===== config.mk =====
export PLATFORM = ihp-sg13g2
export DESIGN_NAME = load_data_align_flat
export DESIGN_NICKNAME = d
export VERILOG_FILES = /design/src/rtl/load_data_align_pkg.sv /design/src/rtl/load_data_align_if.sv /design/src/rtl/load_data_align_extract.sv /design/src/rtl/load_data_align.sv /design/src/flat_wrapper.sv
export SDC_FILE = /design/constraint.sdc
export NUM_CORES = 1
export LEC_CHECK = 0
export ABC_CLOCK_PERIOD_IN_PS = 1230
export BUFFER_PORTS_ARGS = -buffer_cell sg13g2_buf_2
export CAP_MARGIN = 20
export CORE_ASPECT_RATIO = 0.9
export CORE_UTILIZATION = 39
export CTS_BUF_LIST = sg13g2_buf_2
export CTS_CLUSTER_DIAMETER = 40
export CTS_CLUSTER_SIZE = 6
export DETAILED_ROUTE_END_ITERATION = 10
export PLACE_DENSITY_LB_ADDON = 0.2
export SYNTH_ARGS = -nofsm -noshare
export SYNTH_HDL_FRONTEND = slang
export SYNTH_SLANG_ARGS = --single-unit

===== constraint.sdc =====
create_clock -name clk -period 1.23 [get_ports clk]
set_input_delay 0.123 -clock clk [delete_from_list [all_inputs] [get_ports clk]]
set_output_delay 0.123 -clock clk [all_outputs]
set_load 0.05 [all_outputs]

===== src/rtl/load_data_align_pkg.sv =====
// load_data_align_pkg: opcode/funct3 constants and the per-load metadata carried across memory latency
package load_data_align_pkg;
    localparam logic [6:0] OPC_LOAD = 7'b0000011;
    localparam logic [2:0] FNC_LB   = 3'd0;
    localparam logic [2:0] FNC_LH   = 3'd1;
    localparam logic [2:0] FNC_LW   = 3'd2;
    localparam logic [2:0] FNC_LBU  = 3'd4;
    localparam logic [2:0] FNC_LHU  = 3'd5;
    typedef struct packed {
        logic [2:0] funct3;
        logic [1:0] off;
        logic [4:0] rd;
    } meta_t;
endpackage


===== src/rtl/load_data_align_if.sv =====
// load_data_align_if: issue, pipeline control, BRAM read word and aligned load result
interface load_data_align_if;
    logic        stall;
    logic        flush;
    logic        issue_valid;
    logic [6:0]  issue_opcode;
    logic [2:0]  issue_funct3;
    logic [1:0]  issue_addr_lo;
    logic [4:0]  issue_rd;
    logic [31:0] mem_rdata;
    logic        ld_valid;
    logic [31:0] ld_data;
    logic [4:0]  ld_rd;
    logic        ld_misalign;
    logic        ld_illegal;
    modport master (
        output stall, flush, issue_valid, issue_opcode, issue_funct3, issue_addr_lo, issue_rd, mem_rdata,
        input  ld_valid, ld_data, ld_rd, ld_misalign, ld_illegal
    );
    modport slave (
        input  stall, flush, issue_valid, issue_opcode, issue_funct3, issue_addr_lo, issue_rd, mem_rdata,
        output ld_valid, ld_data, ld_rd, ld_misalign, ld_illegal
    );
endinterface


===== src/rtl/load_data_align_extract.sv =====
// load_extract: selects, aligns and extends the addressed bytes of a word; flags faults
module load_extract
    import load_data_align_pkg::*;
(
    input  logic [2:0]  funct3,
    input  logic [1:0]  off,
    input  logic [31:0] word,
    output logic [31:0] data,
    output logic        misalign,
    output logic        illegal
);
    logic [15:0] h;
    always_comb begin
        h        = 16'(word >> {off, 3'b000});
        illegal  = !(funct3 inside {FNC_LB, FNC_LH, FNC_LW, FNC_LBU, FNC_LHU});
        misalign = ((funct3 == FNC_LH || funct3 == FNC_LHU) && off == 2'd3) || (funct3 == FNC_LW && off != 2'd0);
        data     = (illegal || misalign) ? 32'd0 :
                   funct3 == FNC_LB  ? {{24{h[7]}}, h[7:0]} :
                   funct3 == FNC_LBU ? {24'd0, h[7:0]} :
                   funct3 == FNC_LH  ? {{16{h[15]}}, h} :
                   funct3 == FNC_LHU ? {16'd0, h} : word;
    end
endmodule


===== src/rtl/load_data_align.sv =====
// load_data_align: tracks in-flight loads across BRAM latency and delivers aligned writeback data
module load_data_align
    import load_data_align_pkg::*;
#(
    parameter int MEM_LATENCY = 1
) (
    input  logic             clk,
    input  logic             rst_n,
    load_data_align_if.slave bus
);
    meta_t                  meta [MEM_LATENCY];
    logic [MEM_LATENCY-1:0] vld;
    logic                   hold_vld;
    logic [31:0]            hold_data;
    logic [31:0]            data;
    logic                   accept;
    logic                   fin;
    logic                   out_vld;
    logic                   misalign;
    logic                   illegal;
    assign accept  = bus.issue_valid && bus.issue_opcode == OPC_LOAD && !bus.stall && !bus.flush;
    assign fin     = vld[MEM_LATENCY-1];
    assign out_vld = fin && rst_n && !bus.flush;
    always_ff @(posedge clk) begin
        if (!rst_n || bus.flush) begin
            vld      <= '0;
            hold_vld <= 1'b0;
        end else if (!bus.stall) begin
            vld      <= MEM_LATENCY'({vld, accept});
            hold_vld <= 1'b0;
        end else if (fin) begin
            hold_vld <= 1'b1;
        end
    end
    // BRAM output is only trustworthy on the first stalled cycle, so capture it there
    always_ff @(posedge clk) begin
        if (!bus.stall) begin
            meta[0] <= {bus.issue_funct3, bus.issue_addr_lo, bus.issue_rd};
            for (int i = 1; i < MEM_LATENCY; i++) meta[i] <= meta[i-1];
        end
        if (fin && bus.stall && !hold_vld) hold_data <= bus.mem_rdata;
    end
    load_extract u_extract (
        .funct3   (meta[MEM_LATENCY-1].funct3),
        .off      (meta[MEM_LATENCY-1].off),
        .word     (hold_vld ? hold_data : bus.mem_rdata),
        .data     (data),
        .misalign (misalign),
        .illegal  (illegal)
    );
    assign bus.ld_valid    = out_vld;
    assign bus.ld_data     = out_vld ? data : 32'd0;
    assign bus.ld_rd       = out_vld ? meta[MEM_LATENCY-1].rd : 5'd0;
    assign bus.ld_misalign = out_vld && misalign;
    assign bus.ld_illegal  = out_vld && illegal;
endmodule


===== src/flat_wrapper.sv =====
// flat-port wrapper written by rule: the top's interface ports become plain ports
module load_data_align_flat import load_data_align_pkg::*;
#(
    parameter int MEM_LATENCY = 1
)
  (clk, rst_n, bus_stall, bus_flush, bus_issue_valid, bus_issue_opcode, bus_issue_funct3, bus_issue_addr_lo, bus_issue_rd, bus_mem_rdata, bus_ld_valid, bus_ld_data, bus_ld_rd, bus_ld_misalign, bus_ld_illegal);
  load_data_align_if bus_i ();
  input  logic clk;
  input  logic rst_n;
  input wire logic [$bits(bus_i.stall)-1:0] bus_stall;
  input wire logic [$bits(bus_i.flush)-1:0] bus_flush;
  input wire logic [$bits(bus_i.issue_valid)-1:0] bus_issue_valid;
  input wire logic [$bits(bus_i.issue_opcode)-1:0] bus_issue_opcode;
  input wire logic [$bits(bus_i.issue_funct3)-1:0] bus_issue_funct3;
  input wire logic [$bits(bus_i.issue_addr_lo)-1:0] bus_issue_addr_lo;
  input wire logic [$bits(bus_i.issue_rd)-1:0] bus_issue_rd;
  input wire logic [$bits(bus_i.mem_rdata)-1:0] bus_mem_rdata;
  output wire logic [$bits(bus_i.ld_valid)-1:0] bus_ld_valid;
  output wire logic [$bits(bus_i.ld_data)-1:0] bus_ld_data;
  output wire logic [$bits(bus_i.ld_rd)-1:0] bus_ld_rd;
  output wire logic [$bits(bus_i.ld_misalign)-1:0] bus_ld_misalign;
  output wire logic [$bits(bus_i.ld_illegal)-1:0] bus_ld_illegal;
  assign bus_i.stall = bus_stall;
  assign bus_i.flush = bus_flush;
  assign bus_i.issue_valid = bus_issue_valid;
  assign bus_i.issue_opcode = bus_issue_opcode;
  assign bus_i.issue_funct3 = bus_issue_funct3;
  assign bus_i.issue_addr_lo = bus_issue_addr_lo;
  assign bus_i.issue_rd = bus_issue_rd;
  assign bus_i.mem_rdata = bus_mem_rdata;
  assign bus_ld_valid = bus_i.ld_valid;
  assign bus_ld_data = bus_i.ld_data;
  assign bus_ld_rd = bus_i.ld_rd;
  assign bus_ld_misalign = bus_i.ld_misalign;
  assign bus_ld_illegal = bus_i.ld_illegal;
  load_data_align #(.MEM_LATENCY(MEM_LATENCY)) u_core (.clk(clk), .rst_n(rst_n), .bus(bus_i));
endmodule

===== ihp-sg13g2_excerpts/config.mk =====
# Some lines of ihp-sg13g2/config.mk
# The design's config.mk overrides what is set with ?=.
export DONT_USE_CELLS += \
sg13g2_lgcp_1 \
sg13g2_sighold \
sg13g2_slgcp_1 \
sg13g2_dfrbp_2
export CORE_MARGIN ?= 17.5
export PLACE_DENSITY ?= 0.65
export MIN_ROUTING_LAYER    ?= Metal2
export MAX_ROUTING_LAYER    ?= Metal5

===== ihp-sg13g2_excerpts/tech.lef =====
# Some lines of ihp-sg13g2/lef/sg13g2_tech.lef
LAYER Metal2
  TYPE ROUTING ;
  DIRECTION VERTICAL ;
  PITCH 0.48 ;
  WIDTH 0.20 ;
END Metal2
LAYER Metal3
  TYPE ROUTING ;
  DIRECTION HORIZONTAL ;
  PITCH 0.42 ;
  WIDTH 0.20 ;
END Metal3
LAYER Metal4
  TYPE ROUTING ;
  DIRECTION VERTICAL ;
  PITCH 0.48 ;
  WIDTH 0.20 ;
END Metal4
LAYER Metal5
  TYPE ROUTING ;
  DIRECTION HORIZONTAL ;
  PITCH 0.42 ;
  WIDTH 0.20 ;
END Metal5
# Some lines of ihp-sg13g2/lef/sg13g2_stdcell.lef
SITE CoreSite
  CLASS CORE ;
  SIZE 0.48 BY 3.78 ;
END CoreSite

===== ihp-sg13g2_excerpts/setRC.tcl =====
# Some lines of ihp-sg13g2/setRC.tcl
# kohm/um and pF/um, for estimates until the routed wires are extracted.
set_layer_rc -layer Metal2 -resistance 2.53519E-03 -capacitance 1.69121E-04
set_layer_rc -layer Metal3 -resistance 1.54329E-03 -capacitance 1.82832E-04
set_layer_rc -layer Metal4 -resistance 6.31424E-04 -capacitance 1.66454E-04
set_layer_rc -layer Metal5 -resistance 6.84051E-04 -capacitance 8.57431E-05
set_wire_rc -signal -resistance 2.07259E-03 -capacitance 1.73072E-04
set_wire_rc -clock -resistance 2.48603E-03 -capacitance 1.44812E-04

===== ihp-sg13g2_excerpts/cells.lib =====
/* An excerpt, not the whole library; the values are those that the flow read. It holds, for a
   selection of cell families, the type with the most instances after synthesis of the first run.
   Some cells of the worst setup path after layout of the first run are included. Some of that
   path's arcs have their delay table, with only the index points near the path's slews and loads.
   Where several tables fit an arc's edges, the slowest sets its delay; tables that set no delay on
   this path are left out. Further tables are examples, with their first few index points only.
   Everything else is left out. */
/* ihp-sg13g2/lib/sg13g2_stdcell_typ_1p20V_25C.lib */
library (sg13g2_stdcell_typ_1p20V_25C) {
  delay_model : table_lookup;
  capacitive_load_unit (1,pf);
  leakage_power_unit : "1pW";
  time_unit : "1ns";
  voltage_unit : "1V";
  input_threshold_pct_fall : 50;
  input_threshold_pct_rise : 50;
  nom_temperature : 25;
  nom_voltage : 1.2;
  output_threshold_pct_fall : 50;
  output_threshold_pct_rise : 50;
  slew_lower_threshold_pct_fall : 20;
  slew_lower_threshold_pct_rise : 20;
  slew_upper_threshold_pct_fall : 80;
  slew_upper_threshold_pct_rise : 80;
  operating_conditions (sg13g2_stdcell_typ_1p20V_25C) {
    process : 1;
    temperature : 25;
    voltage : 1.2;
  }
  power_lut_template (POWER_7x7ds1) {
    variable_1 : input_transition_time;
    variable_2 : total_output_net_capacitance;
  }
  lu_table_template (TIMING_DELAY_7x7ds1) {
    variable_1 : input_net_transition;
    variable_2 : total_output_net_capacitance;
  }
  power_lut_template (passive_POWER_7x1ds1) {
    variable_1 : input_transition_time;
  }
  cell (sg13g2_a21oi_1) {
    area : 9.072;
    cell_leakage_power : 114.477;
    pin (Y) {
      direction : "output";
      function : "!((A1*A2)+B1)";
      max_capacitance : 0.3;
    }
    pin (A1) {
      direction : "input";
      capacitance : 0.00301392;
    }
    pin (A2) {
      direction : "input";
      capacitance : 0.00304949;
    }
    pin (B1) {
      direction : "input";
      capacitance : 0.00287829;
    }
  }
  cell (sg13g2_buf_8) {
    area : 23.5872;
    pin (X) {
      direction : "output";
      function : "A";
      max_capacitance : 2.4;
      timing () {
        related_pin : "A";
        timing_sense : positive_unate;
        timing_type : combinational;
        cell_fall (TIMING_DELAY_7x7ds1) {
          index_1 ("0.0186, 0.0966, 0.174");
          index_2 ("0.001, 0.1872");
          values ( \
            "0.0630408, 0.128584", \
            "0.100198, 0.166951", \
            "0.124937, 0.193854" \
          );
        }
      }
    }
    pin (A) {
      direction : "input";
      capacitance : 0.00856578;
    }
  }
  cell (sg13g2_dfrbpq_1) {
    area : 48.9888;
    cell_leakage_power : 510.516;
    pin (Q) {
      direction : "output";
      function : "IQ";
      max_capacitance : 0.3;
    }
    pin (CLK) {
      direction : "input";
      capacitance : 0.00276968;
      internal_power () {
        rise_power (passive_POWER_7x1ds1) {
          index_1 ("0.0186, 0.0966");
          values ( \
            "0.0110468, 0.0106605" \
          );
        }
      }
    }
    pin (D) {
      direction : "input";
      capacitance : 0.00141962;
    }
    pin (RESET_B) {
      direction : "input";
      capacitance : 0.00508666;
    }
    ff (IQ,IQN) {
      clear : "RESET_B'";
      clocked_on : "CLK";
      next_state : "D";
    }
  }
  cell (sg13g2_dfrbpq_2) {
    area : 50.8032;
    pin (Q) {
      direction : "output";
      function : "IQ";
      max_capacitance : 0.6;
      timing () {
        related_pin : "CLK";
        timing_sense : non_unate;
        timing_type : rising_edge;
        cell_rise (TIMING_DELAY_7x7ds1) {
          index_1 ("0.0186, 0.0966, 0.174");
          index_2 ("0.001, 0.0468, 0.078");
          values ( \
            "0.167479, 0.239245, 0.282804", \
            "0.205028, 0.276785, 0.320311", \
            "0.230715, 0.302456, 0.345941" \
          );
        }
      }
    }
    pin (CLK) {
      direction : "input";
      capacitance : 0.00277906;
    }
    pin (D) {
      direction : "input";
      capacitance : 0.00142328;
    }
    pin (RESET_B) {
      direction : "input";
      capacitance : 0.00513072;
    }
    ff (IQ,IQN) {
      clear : "RESET_B'";
      clocked_on : "CLK";
      next_state : "D";
    }
  }
  cell (sg13g2_mux2_1) {
    area : 18.144;
    cell_leakage_power : 246.339;
    pin (X) {
      direction : "output";
      function : "(!S*A0)+(S*A1)";
      max_capacitance : 0.3;
      internal_power () {
        related_pin : "S";
        rise_power (POWER_7x7ds1) {
          index_1 ("0.0186, 0.0966, 0.174");
          index_2 ("0.001, 0.0234");
          values ( \
            "0.00907677, 0.00945737", \
            "0.00898543, 0.00934673", \
            "0.00895423, 0.00924473" \
          );
        }
      }
    }
    pin (A0) {
      direction : "input";
      capacitance : 0.00278055;
    }
    pin (A1) {
      direction : "input";
      capacitance : 0.00288461;
    }
    pin (S) {
      direction : "input";
      capacitance : 0.00505031;
    }
  }
  cell (sg13g2_mux2_2) {
    area : 19.9584;
    pin (X) {
      direction : "output";
      function : "(!S*A0)+(S*A1)";
      max_capacitance : 0.6;
      timing () {
        related_pin : "S";
        timing_sense : negative_unate;
        timing_type : combinational;
        when : "(A0 * !A1)";
        cell_fall (TIMING_DELAY_7x7ds1) {
          index_1 ("0.0186, 0.0966");
          index_2 ("0.001, 0.0468");
          values ( \
            "0.15996, 0.238554", \
            "0.193317, 0.272163" \
          );
        }
      }
    }
    pin (A0) {
      direction : "input";
      capacitance : 0.00277208;
    }
    pin (A1) {
      direction : "input";
      capacitance : 0.00287527;
    }
    pin (S) {
      direction : "input";
      capacitance : 0.00504218;
    }
  }
  cell (sg13g2_mux4_1) {
    area : 38.1024;
    pin (X) {
      direction : "output";
      function : "(A0*(!S0*!S1))+(A1*(S0*!S1))+(A2*(!S0*S1))+(A3*(S0*S1))";
      max_capacitance : 0.3;
      timing () {
        related_pin : "A1";
        timing_sense : positive_unate;
        timing_type : combinational;
        cell_fall (TIMING_DELAY_7x7ds1) {
          index_1 ("0.0186, 0.0966, 0.174");
          index_2 ("0.001, 0.0234");
          values ( \
            "0.161784, 0.241322", \
            "0.192336, 0.271941", \
            "0.216692, 0.296882" \
          );
        }
      }
    }
    pin (A0) {
      direction : "input";
      capacitance : 0.0027824;
    }
    pin (A1) {
      direction : "input";
      capacitance : 0.00275974;
    }
    pin (A2) {
      direction : "input";
      capacitance : 0.00278105;
    }
    pin (A3) {
      direction : "input";
      capacitance : 0.00284281;
    }
    pin (S0) {
      direction : "input";
      capacitance : 0.00824878;
    }
    pin (S1) {
      direction : "input";
      capacitance : 0.00501805;
    }
  }
  cell (sg13g2_nand3_1) {
    area : 9.072;
    pin (Y) {
      direction : "output";
      function : "!(A*B*C)";
      max_capacitance : 0.3;
      timing () {
        related_pin : "A";
        timing_sense : negative_unate;
        timing_type : combinational;
        cell_rise (TIMING_DELAY_7x7ds1) {
          index_1 ("0.0186, 0.0966, 0.174");
          index_2 ("0.001, 0.0234");
          values ( \
            "0.0256186, 0.0893872", \
            "0.0492942, 0.132368", \
            "0.0610425, 0.166523" \
          );
        }
        cell_fall (TIMING_DELAY_7x7ds1) {
          index_1 ("0.0186, 0.0966");
          index_2 ("0.001, 0.0234");
          values ( \
            "0.0439296, 0.180243", \
            "0.0694206, 0.217081" \
          );
        }
      }
    }
    pin (A) {
      direction : "input";
      capacitance : 0.00287977;
    }
    pin (B) {
      direction : "input";
      capacitance : 0.00300949;
    }
    pin (C) {
      direction : "input";
      capacitance : 0.00297917;
    }
  }
  cell (sg13g2_or2_2) {
    area : 10.8864;
    pin (X) {
      direction : "output";
      function : "(A+B)";
      max_capacitance : 0.6;
      timing () {
        related_pin : "A";
        timing_sense : positive_unate;
        timing_type : combinational;
        cell_rise (TIMING_DELAY_7x7ds1) {
          index_1 ("0.0186, 0.0966");
          index_2 ("0.001, 0.0468");
          values ( \
            "0.0665774, 0.138187", \
            "0.108122, 0.1805" \
          );
        }
      }
    }
    pin (A) {
      direction : "input";
      capacitance : 0.00245609;
    }
    pin (B) {
      direction : "input";
      capacitance : 0.00228363;
    }
  }
}

Word level (Yosys, flattened, before mapping)
Memories as Yosys holds them, arrays and structs flattened.
Index checks and enable logic that the tools add are counted.

cells by class
  equal/unequal tests = 6
  shifts and indexed selects = 1
  muxes and demuxes = 9
  bitwise operators = 1
  reductions and logical operators = 24

operators with widths
  kind                  count
  $mux W32              7
  $shr A32 B5 Y16       1
  $logic_and A1 B1 Y1   11
  $eq A7 B2 Y1 const B  1
  $eq A3 B3 Y1 const B  2
  $logic_not A1 Y1      5
  $mux W5               1
  $reduce_bool A5 Y1    1
  $logic_or A1 B1 Y1    4
  $eq A3 B1 Y1 const B  1
  $eq A3 B2 Y1 const B  1
  $logic_not A3 Y1      1
  $eq A2 B2 Y1 const B  1
  $reduce_bool A2 Y1    1
  $reduce_or A2 Y1      1
  $mux W1               1
  $not A1 Y1            1

storage, ports and cells
  register bits after elaboration = 34
  memory bits (writable) = 10
  input bits = 54
  output and inout bits = 40
  logic and storage cells = 45
  memories = 1

memories
  memory       depth  width  read ports  clocked after memory_dff  wr ports  line                   source
  u_core.meta  1      10     1           0                         1         load_data_align.sv:11  meta_t meta [MEM_LATENCY];

Logic depth before layout (Yosys ltp)
Gate-level depths: netlist of the first run.

  depth in word-level cells = 8
  mapped depth = 9
  mapped depth without buffers = 5

Cells and area by module
Synthesis of the first run repeated with hierarchy kept, for this count alone.

second synthesis, totals
  cells, all modules = 345
  area total of the unflattened synthesis = 5987.5 sq um

modules (own cells, without submodules)
  module           times used  cells an instance  area each (sq um)  seq. area each (sq um)
  load_data_align  1           185                4242.1             2155.5
  load_extract     1           160                1745.4             0.0

Least setup slack after synthesis of the first run
OpenSTA, ideal clock, no wires.

  kind = register to output
  start = reg u_core.hold_vld
  end = out bus_ld_data[21]
  arrival = 1.364 ns
  data required time = 1.107 ns
  slack = -0.257 ns
  cell stages (with the launch flop) = 10
  path buffers = 4
  cells stage by stage = dfrbpq_1 -> buf_8 -> mux2_2 -> mux4_1 -> nand3_1 -> buf_8 -> or2_1 -> buf_8 -> buf_16 -> nand3_1

between the ends
  longest elaborated chain between the ends = 7

RTL lines
  what                                                line                                                          source
  start: declaration                                  load_data_align.sv:13                                         logic hold_vld;
  start signal: assignment                            load_data_align.sv:27                                         hold_vld <= 1'b0;
  start signal: assignment                            load_data_align.sv:30                                         hold_vld <= 1'b0;
  start signal: assignment                            load_data_align.sv:32                                         hold_vld <= 1'b1;
  $mux W32 *                                          load_data_align.sv:46                                         .word (hold_vld ? hold_data : bus.mem_rdata),
  $shr A32 B5 Y16 / $mux W32 (equally long branches)  load_data_align_extract.sv:14, load_data_align_extract.sv:21
  $mux W32                                            load_data_align_extract.sv:20                                 funct3 == FNC_LH ? {{16{h[15]}}, h} :
  $mux W32                                            load_data_align_extract.sv:19                                 funct3 == FNC_LBU ? {24'd0, h[7:0]} :
  $mux W32 *                                          load_data_align_extract.sv:18                                 funct3 == FNC_LB ? {{24{h[7]}}, h[7:0]} :
  $mux W32 *                                          load_data_align_extract.sv:17                                 data = (illegal || misalign) ? 32'd0 :
  $mux W32 *                                          load_data_align.sv:52                                         assign bus.ld_data = out_vld ? data : 32'd0;
  end: declaration                                    flat_wrapper.sv:19                                            output wire logic [$bits(bus_i.ld_data)-1:0] bus_ld_data;

Every way passes the cells marked *; elsewhere a longest branch is shown, timed or not.

Final worst setup path of the first run
  start = reg u_core.hold_vld
  end = out bus_ld_data[30]

The elaborated chain is that of the path after synthesis.

Cells and area after synthesis of the first run, for the excerpt's cell types
instances and area
  library cell                   count  area of all instances (sq um)
  mux2_1                         62     1124.9
  dfrbpq_1                       44     2155.5
  a21oi_1                        37     335.7
  nand3_1                        37     335.7
  buf_8                          6      141.5
  mux4_1                         3      114.3
  mux2_2                         3      59.9
  types not in the excerpt (21)  131    1148.0
  all cells                      323    5415.5

Worst setup path after layout of the first run, arc by arc
Loads are pin plus wire capacitance. Wire resistance can move a delay away from a plain table lookup.

start of the path
  kind = register to output
  clock arrival at the launching flip-flop = 0.2620 ns

arcs
  library cell  timing arc  transitions  wire delay to the input (ns)  slew at the input (ns)  fanout  output load (pF)  cell delay (ns)  output arrival (ns)
  dfrbpq_2      CLK->Q      rise->rise   0.0000                        0.0735                  6       0.0409            0.2558           0.5177
  mux2_2        S->X        rise->fall   0.0011                        0.0931                  3       0.0146            0.2152           0.7340
  mux4_1        A1->X       fall->fall   0.0001                        0.0522                  2       0.0081            0.2000           0.9342
  nand3_1       A->Y        fall->rise   0.0001                        0.0522                  2       0.0079            0.0579           0.9921
  or2_2         A->X        rise->rise   0.0000                        0.0533                  3       0.0339            0.1361           1.1283
  buf_2         A->X        rise->rise   0.0010                        0.0798                  4       0.0151            0.1072           1.2364
  nand3_1       A->Y        rise->fall   0.0000                        0.0429                  1       0.0106            0.1114           1.3479
  buf_8         A->X        fall->fall   0.0001                        0.1096                  1       0.0555            0.1235           1.4716

at the end point
  arrival = 1.4725 ns
  data required time = 1.1070 ns
  slack = -0.3655 ns

==> results.ini, run 1 <==
[clock_network]
clock_path_buffers=2
cts_root_buf=buf_2
cts_tree=built
clk_latency_ns=0.26
htree_levels=3
clk_pin_slew_worst_paths_ns=0.07
cts.sinks=44
cts_made_buffers=9

[run_status]
outcome=finished, violations left
violations=negative setup slack

[routing]
drtIter0Drc=159
dr_total_vias=2889
wl_um=13790
firstDrtPassIters=4
drt-wirelength-per-cell_um=25.54
drc=0
ant_nets=0
via_per_inst=5.350

[floorplan]
initial_core_util=0.3990
io_pins=94
nWellTaps=0
core_sq_um=13580
die-area_sq_um=23370
dieWidth_um=159.2
die_y_um=146.8
rows=29

[critical_path]
arrival_ns=1.47
worstPathBufferInverterCount=2
path_max_fanout=6
end_kind=output pin
cp_cell_sequence=mux2_2 -> mux4_1 -> nand3_1 -> or2_2 -> buf_2 -> nand3_1 -> buf_8
cp_slowest_cell=dfrbpq_2
critPathRequiredTime_ns=1.11
path_delay_family=multiplexers
max_stage_delay_ns=0.26
crit_type=reg2out
critPathLaunchType=register
worst_path_most_repeated_cell=nand3_1

[logic_synthesis]
avgSynthCellArea_sq_um=16.77
syn_inst=323
yosys_warnings=1
seq_area_frac_synth=0.3980
ys_types=28
ys_ff_latch=44
synthesis.area_sq_um=5416

[placement]
pre_cts_slack_ns=-0.1755
placed_area_sq_um=6993
place.gp.congestion=0.5301
portBuffers=93
dpl.hpwl_um=11150

[timing]
fin_skew_ns=0.01015
layout_min_cycle_time_ns=1.596
setup-violations-final=33
fin_crit_sh=1.297
drv_fanout=0
rsz0062_at_grt=yes
timing.hold.ws_ns=0.04174
setup_slack_ns=-0.3655
tightestPinTransition_ns=0.2337
finalSetupTns_ns=-9.915
maxSlewHeadroom=0.9068
hold_viol=0
slew_violations=0
fmax_mhz=626.7

[finish]
final_area_sq_um=8023
final_cell_mix=87 x buf_2, 60 x mux2_1, 49 x buf_1, 44 x tiehi
area_delta_synth_final_pct=48.14
diodes=0
final_common_cell=buf_2
layout.nets=592
final.fill_count=754
drive_gt1_frac=0.3611

[pwr]
pwr-share-clk=0.161
cellLeakagePower_nw=407.5
pwr-share-comb=0.171
p_total_w=0.002963
ir_drop_v=0.009668
switchingPower_w=0.0005999
power_density_nw_per_um2=369.3
seqPwrFrac=0.668
sw_frac_of_total=0.2025
intPower_w=0.002363

[grt]
grt_first_pass_wirelength_um=20430
grt.overflow.total=0
grt_pass1_vias=3140
grt_max_degree=9
grt_usage=0.07714
antenna_found_initial=0

[worst_hold_path]
min_path_type=in2reg

[run]
cap_violations=0

## metrics by stage
step,std cells,utilization
global route,540,0.5910
detailed placement,512,0.5151
global placement,512,0.5151
finish,540,0.5910
floorplan,366,-
CTS,526,0.5585
## state kept, by name (all words and copies together), names as in the netlist
name and cells:
u_core.meta 10, u_core.hold_vld 1, u_core.hold_data 32, u_core.fin 1
## routing by layer
metal,vias up,GRT usage,routed length [um]
Metal4,2,0.001179,223
Metal5,-,0,20
Metal3,48,0.1330,6351
Metal2,1262,0.1801,7197
Metal1,1577,-,-
## worst register-to-register path: stages (launching register included)
cell and delay (ns):
dfrbpq_2 0.25, buf_2 0.12, buf_4 0.11, nor2_2 0.10
buf_2 0.15, buf_4 0.15, mux2_1 0.17
## cell families (layout without fill, tap and decap cells)
logic type / count (synthesis) / count (layout) / synth area share
mux: 68 / 68 / 0.2399
flops: 44 / 44 / 0.3980
simple gates: 104 / 104 / 0.1679
compound gates: 67 / 67 / 0.1175
buf+inv: 39 / 213 / 0.07538
other cells: 1 / 44 / 0.001340
## cell usage after synthesis
| cell type | instances | share of area |
|---|---|---|
| buf_2 | 1 | 0.0017 |
| nor2b_1 | 14 | 0.023 |
| a22oi_1 | 13 | 0.026 |
| nor3_1 | 3 | 0.0050 |
| dfrbpq_1 | 44 | 0.40 |
| a21oi_1 | 37 | 0.062 |
| mux2_2 | 3 | 0.011 |
| buf_16 | 1 | 0.0084 |
| buf_1 | 19 | 0.025 |
| buf_4 | 1 | 0.0027 |
| nand3_1 | 37 | 0.062 |
| nand4_1 | 1 | 0.0020 |
| or2_1 | 3 | 0.0050 |
| inv_1 | 11 | 0.011 |
| nand2b_1 | 3 | 0.0050 |
| mux2_1 | 62 | 0.21 |
| or3_1 | 1 | 0.0023 |
| o21ai_1 | 16 | 0.027 |
| and3_1 | 1 | 0.0023 |
| nand2_1 | 19 | 0.025 |
| tiehi | 1 | 0.0013 |
| mux4_1 | 3 | 0.021 |
| nor4_1 | 2 | 0.0040 |
| nand2_2 | 1 | 0.0020 |
| nor2_1 | 8 | 0.011 |
| a221oi_1 | 1 | 0.0027 |
| and2_1 | 11 | 0.018 |
| buf_8 | 6 | 0.026 |
## power by group through the flow
stage / Combinational, W / Sequential [W] / Clock (W)
after floorplan: 0.000251 / 0.00201 / 0
after global placement: 0.000422 / 0.00201 / 0
after detailed placement: 0.000429 / 0.00201 / 0
after CTS: 0.000449 / 0.00197 / 0.000497
after global routing: 0.000553 / 0.00198 / 0.000544
final: 0.000507 / 0.00198 / 0.000478
## worst paths after layout
path | from | endpoint | slack (ns) | depth (start not counted)
setup / recovery | u_core.hold_vld | bus_ld_data[30] | -0.37 | 7
hold / removal | bus_issue_rd[3] | u_core.meta[0][3] | 0.04 | 2
setup reg to reg | u_core.hold_vld | u_core.hold_data[23] | 0.08 | 6
hold reg to reg | u_core.meta[0][1] | u_core.meta[0][1] | 0.33 | 1
## layout make-up
| type | instances | area (sq um) | share of cell area |
|---|---|---|---|
| Multi-Input combinational cell | 239 | 3008 | 0.3749 |
| Clock inverter | 4 | 21.77 | 0.002714 |
| Sequential cell | 44 | 2163 | 0.2696 |
| Timing Repair Buffer | 189 | 2359 | 0.2940 |
| Tie cell | 44 | 319.3 | 0.03980 |
| Clock buffer | 9 | 81.65 | 0.01018 |
| Inverter | 11 | 70.76 | 0.008820 |
## what timing repair did
action,in CTS,in global routing
setup buffers,1,16
pin swaps,4,31
endpoints found under the hold margin,0,1
hold buffers,0,1
endpoints found under the setup margin,57,62
resized for setup,82,59
Power figures use the tool's default switching activity.
==> inputs of run 2 (changes only) <==
Settings changed: ABC_AREA set to 1, CORE_UTILIZATION 39 to 50.
==> run 2 against run 1 <==
- sequential power is essentially flat
- final cell count is 29% higher
- first-iteration DRC count rose by 130%
- the run still ends with negative setup slack unresolved
==> results.ini, run 2 <==
[logic_synthesis]
synth_common_cells=152 x nand2_1, 68 x o21ai_1, 44 x dfrbpq_1, 39 x inv_1, 28 x a21oi_1
yosysMostFrequentCell=nand2_1
synth_comb_area_leader=simple AND/OR/NAND/NOR gates
synth_xor_area_frac=0
synth.top_cells.by_area=dfrbpq_1 38%, nand2_1 19%, o21ai_1 11%
synth-main-ff-cell=dfrbpq_1
ys_types=24
synthMuxAreaShare=0.02534
synthesis.area_sq_um=5728
synth-simple-area-share=0.3450
ys_ff_latch=44
netlist.area_leader.share=0.3763
avgSynthCellArea_sq_um=12.29
seq_area_frac_synth=0.3763
yosys_warnings=1
synth_compound_area_frac=0.1539
synth.largest_area_cell=dfrbpq_1
syn_inst=466

[critical_path]
critPathLaunchType=register
reg2reg_depth=7
path_max_fanout=7
arrival_ns=1.45
end_kind=output pin
crit_type=reg2out
critPathRequiredTime_ns=1.11

[floorplan]
die_y_um=136.5
nWellTaps=0
core_sq_um=11040
dieWidth_um=147.8
initial_core_util=0.5189
rows=26
io_pins=94
die-area_sq_um=20180

[run_status]
outcome=finished, violations left
violations=negative setup slack

[routing]
drc=0
drt-wirelength-per-cell_um=22.64
via_per_inst=5.435
dr_total_vias=3772
drtIter0Drc=370
ant_nets=0
wl_metal4_um=796
wl_metal2_um=8562
firstDrtPassIters=5
wl_metal3_um=6306
wl_um=15710

[finish]
final_cells=694
final_common_cell=nand2_1
top_regs=u_core.hold_data: 32 flops, u_core.meta: 10 flops
utilization=0.7993
largest_register_ffs=32
area_delta_synth_final_pct=54.04
drive_gt1_frac=0.3588
layout.nets=746
final_cell_mix=124 x nand2_1, 87 x buf_2, 68 x o21ai_1, 59 x buf_1, 53 x buf_8
diodes=0
regMostFlops=u_core.hold_data

[clock_network]
clock_path_buffers=2
cts_tree=built
cts_made_buffers=9
clk_pin_slew_worst_paths_ns=0.08
cts_root_buf=buf_2
clk_latency_ns=0.27
htree_levels=3
cts.sinks=44

[placement]
place_inst=658
dpl.hpwl_um=11590
place.gp.congestion=0.5111
portBuffers=93
pre_cts_slack_ns=-0.1684

[worst_hold_path]
hold_depth=3
min_path_type=in2reg

[timing]
finalSetupTns_ns=-9.714
drv_fanout=0
maxSlewHeadroom=0.9039
setup-violations-final=34
layout_min_cycle_time_ns=1.575
rsz0062_at_grt=yes
fin_skew_ns=0.01314
slew_violations=0
tightestPinTransition_ns=0.2410
fin_crit_sh=1.280
hold_viol=0
fmax_mhz=635.0
setup_slack_ns=-0.3448

[pwr]
ir_drop_v=0.01040
p_total_w=0.003000
cellLeakagePower_nw=222.4
power_density_nw_per_um2=340.1

[grt]
antenna_found_initial=0
grt_max_degree=9
grt_pass1_vias=3614
grt_usage=0.1000
grt.overflow.total=0
grt_first_pass_wirelength_um=22750

[run]
cap_violations=0

-- run 2: worst max-delay path, stage by stage (launching register included) --
cell and delay (ns):
dfrbpq_2 0.28, nand2_1 0.09, o21ai_1 0.08, nand2_1 0.09
nand2_2 0.05, nor2_2 0.04, nor3_2 0.10, buf_2 0.13
buf_8 0.09, nor2_2 0.04, nor2b_2 0.07, buf_8 0.10
-- run 2: layer usage --
layer,track usage,up-vias,share of wire
Metal1,-,1922,-
Metal2,0.2637,1680,0.54
Metal3,0.1500,161,0.40
Metal4,0.001894,9,0.051
Metal5,0,-,0.0030
-- run 2: final cells by class --
type / instances / area [sq um]
clock buffers: 9 / 81.65
clock inverters: 4 / 21.77
fillers: 468 / 2215
inverters: 45 / 277.6
multi-input cells: 349 / 3259
flip-flops and latches: 44 / 2161
tie cells: 44 / 319.3
repair buffers: 199 / 2703
-- run 2: what timing repair did --
item                                   4_1_cts  5_1_grt
hold buffers                                 0        1
resized for setup                          116       41
gates cloned                                 0        0
endpoints found under the hold margin        0        1
pin swaps                                   32       35
setup endpoints to repair                   32       36
setup buffers                               13       12
-- run 2: path summary, 6_finish.rpt --
kind / from / endpoint / slack [ns]
setup / recovery: u_core.hold_vld / bus_ld_data[26] / -0.34
hold / removal: bus_issue_funct3[1] / u_core.meta[0][8] / 0.03
setup reg to reg: u_core.hold_vld / u_core.hold_data[31] / -0.01
hold reg to reg: u_core.hold_data[4] / u_core.hold_data[4] / 0.30
-- run 2: metrics by stage --
step                area (sq um)  hold WS (ns)
floorplan                   6131        0.2304
global placement            7495        0.2791
detailed placement          7495        0.2821
CTS                         8468       0.01563
global route                8823      0.003702
finish                      8823       0.02539
-- run 2: kinds of logic after synthesis --
group                  count (synthesis)
AND/OR/NAND/NOR                      244
AO/OA/AOI/OAI                         97
buffers and inverters                 72
flip-flops                            44
multiplexers                           8
other                                  1
-- run 2: power breakdown --
group | switching (W) | total, W | internal [W]
Sequential | 0.0000150 | 0.00196 | 0.00194
Clock | 0.000342 | 0.000498 | 0.000155
Combinational | 0.000310 | 0.000543 | 0.000233
==> inputs of run 3 (changes only) <==
Settings changed: CORE_UTILIZATION 50 to 40.
==> run 3 against run 2 <==
- the flow still finishes with violations (negative setup slack)
- final area shrank 2.8%
- sequential cell count stayed put
- sequential share of layout area increased by 0.72 points
- non-clock buffer count increased by 16
- largest power group unchanged
- fmax is 0.88% lower
- critical path type unchanged
- clock-buffer cell count grew 3
- highest routed layer is now Metal4
- clock skew up 0.0029 ns
==> results.ini, run 3 (synthesized netlist as in run 2, its figures left out) <==
[clock_network]
clk_latency_ns=0.27
clk_pin_slew_worst_paths_ns=0.09
cts_root_buf=buf_2
cts.sinks=44
clock_path_buffers=2
htree_levels=3
cts_made_buffers=9
cts_tree=built

[placement]
dpl.hpwl_um=11550
pre_cts_slack_ns=-0.1442
placed_area_sq_um=7446
place.gp.congestion=0.5184
portBuffers=93

[timing]
slew_violations=0
layout_min_cycle_time_ns=1.589
hold_viol=0
fmax_mhz=629.5
fin_crit_sh=1.292
setup_slack_ns=-0.3587
maxSlewHeadroom=0.9008
timing.hold.ws_ns=0.02200
tightestPinTransition_ns=0.2488
setup-violations-final=32
rsz0062_at_grt=yes
finalSetupTns_ns=-9.979
drv_fanout=0
fin_skew_ns=0.01605

[floorplan]
io_pins=94
die_y_um=148.5
core_sq_um=13790
die-area_sq_um=23930
initial_core_util=0.4155
rows=29
dieWidth_um=161.1
nWellTaps=0

[grt]
grt_pass1_vias=3640
grt_first_pass_wirelength_um=22440
grt_max_degree=9
antenna_found_initial=0
grt_usage=0.08201
grt.overflow.total=0

[pwr]
pwr-share-clk=0.184
p_total_w=0.003017
cellLeakagePower_nw=383.5
switchingPower_w=0.0006559
power_density_nw_per_um2=351.7
ir_drop_v=0.008210
intPower_w=0.002361
seqPwrFrac=0.650
sw_frac_of_total=0.2174
pwr-share-comb=0.166

[routing]
wl_um=14580
drtIter0Drc=169
via_per_inst=5.014
ant_nets=0
drt-wirelength-per-cell_um=20.45
firstDrtPassIters=4
dr_total_vias=3575
drc=0

[finish]
largest_register_ffs=32
final_area_sq_um=8578
layout.nets=762
final_common_cell=nand2_1
top_regs=u_core.hold_data: 32 flops, u_core.meta: 10 flops
final_cell_mix=132 x nand2_1, 93 x buf_2, 84 x buf_1, 68 x o21ai_1
regMostFlops=u_core.hold_data
diodes=0
drive_gt1_frac=0.3268
area_delta_synth_final_pct=49.76

[critical_path]
crit_type=reg2out
critPathLaunchType=register
arrival_ns=1.47
critPathRequiredTime_ns=1.11
startpoint=u_core.hold_vld
r2r_slack_ns=0.11
path_max_fanout=8
reg2reg_to=u_core.hold_data[11]
reg2reg_depth=8
reg2reg_from=u_core.hold_vld
end_kind=output pin
cp-endpoint=bus_ld_data[17]

[run_status]
violations=negative setup slack
outcome=finished, violations left

[worst_hold_path]
min_path_type=in2reg
hold_depth=3

[run]
cap_violations=0

==> run 3: cell count changes in the layout (fill, tap and decap cells not counted), sizes merged <==
cell	before	now
buf	207	226
==> run 3: power groups by stage <==
stage	Combinational [W]	Clock, W	Sequential (W)
6_report	0.000502	0.000554	0.00196
4_1_cts	0.000465	0.000575	0.00196
2_1_floorplan	0.000289	0	0.00200
3_3_place_gp	0.000431	0	0.00200
5_1_grt	0.000556	0.000637	0.00196
3_5_place_dp	0.000441	0	0.00200
==> run 3: area by class of cell <==
class                           count  area (sq um)
Inverter                           45         277.6
Multi-Input combinational cell    349          3217
Tie cell                           44         319.3
Timing Repair Buffer              215          2471
Clock inverter                      4         21.77
Sequential cell                    44          2163
Clock buffer                       12         108.9
Fill cell                         785          5207
==> run 3: metal layers <==
layer,routed length (um),vias to the layer above,track usage
Metal1,-,1952,-
Metal2,7923,1564,0.2068
Metal3,6295,59,0.1306
Metal4,359,0,0
Metal5,0,-,0
==> run 3: through the flow <==
stage | utilization | instances
finish | 0.6223 | 713
global route | 0.6223 | 713
CTS | 0.5924 | 691
detailed placement | 0.5401 | 662
global placement | 0.5401 | 662
floorplan | - | 509
==> run 3: worst min-delay path by stage <==
stage / start / to / slack (ns)
2_1_floorplan: bus_issue_funct3[0] / u_core.meta[0][7] / 0.23
3_3_place_gp: u_core.hold_data[8] / u_core.hold_data[8] / 0.28
3_5_place_dp: u_core.hold_data[10] / u_core.hold_data[10] / 0.28
4_1_cts: bus_issue_funct3[1] / u_core.meta[0][8] / 0.004
5_1_grt: bus_issue_funct3[1] / u_core.meta[0][8] / 0.001
6_report: bus_issue_funct3[1] / u_core.meta[0][8] / 0.02
==> run 3: critical path, stage by stage (launching register included) <==
cell and delay, ns:
dfrbpq_2 0.23, buf_8 0.11, inv_8 0.03, nand2_2 0.03, nand2_2 0.07, nand2_2 0.04
nand3_1 0.12, nand3_1 0.11, buf_1 0.09, buf_2 0.08, nand2_1 0.05, nor2_1 0.08
nor2b_2 0.05, buf_8 0.09
==> run 3: timing repair <==
action / CTS / global route
endpoints found under the setup margin: 33 / 39
pin swaps: 29 / 30
hold buffers: 0 / 1
gates resized for setup: 81 / 45
setup buffers: 13 / 21
hold endpoints to repair: 0 / 1
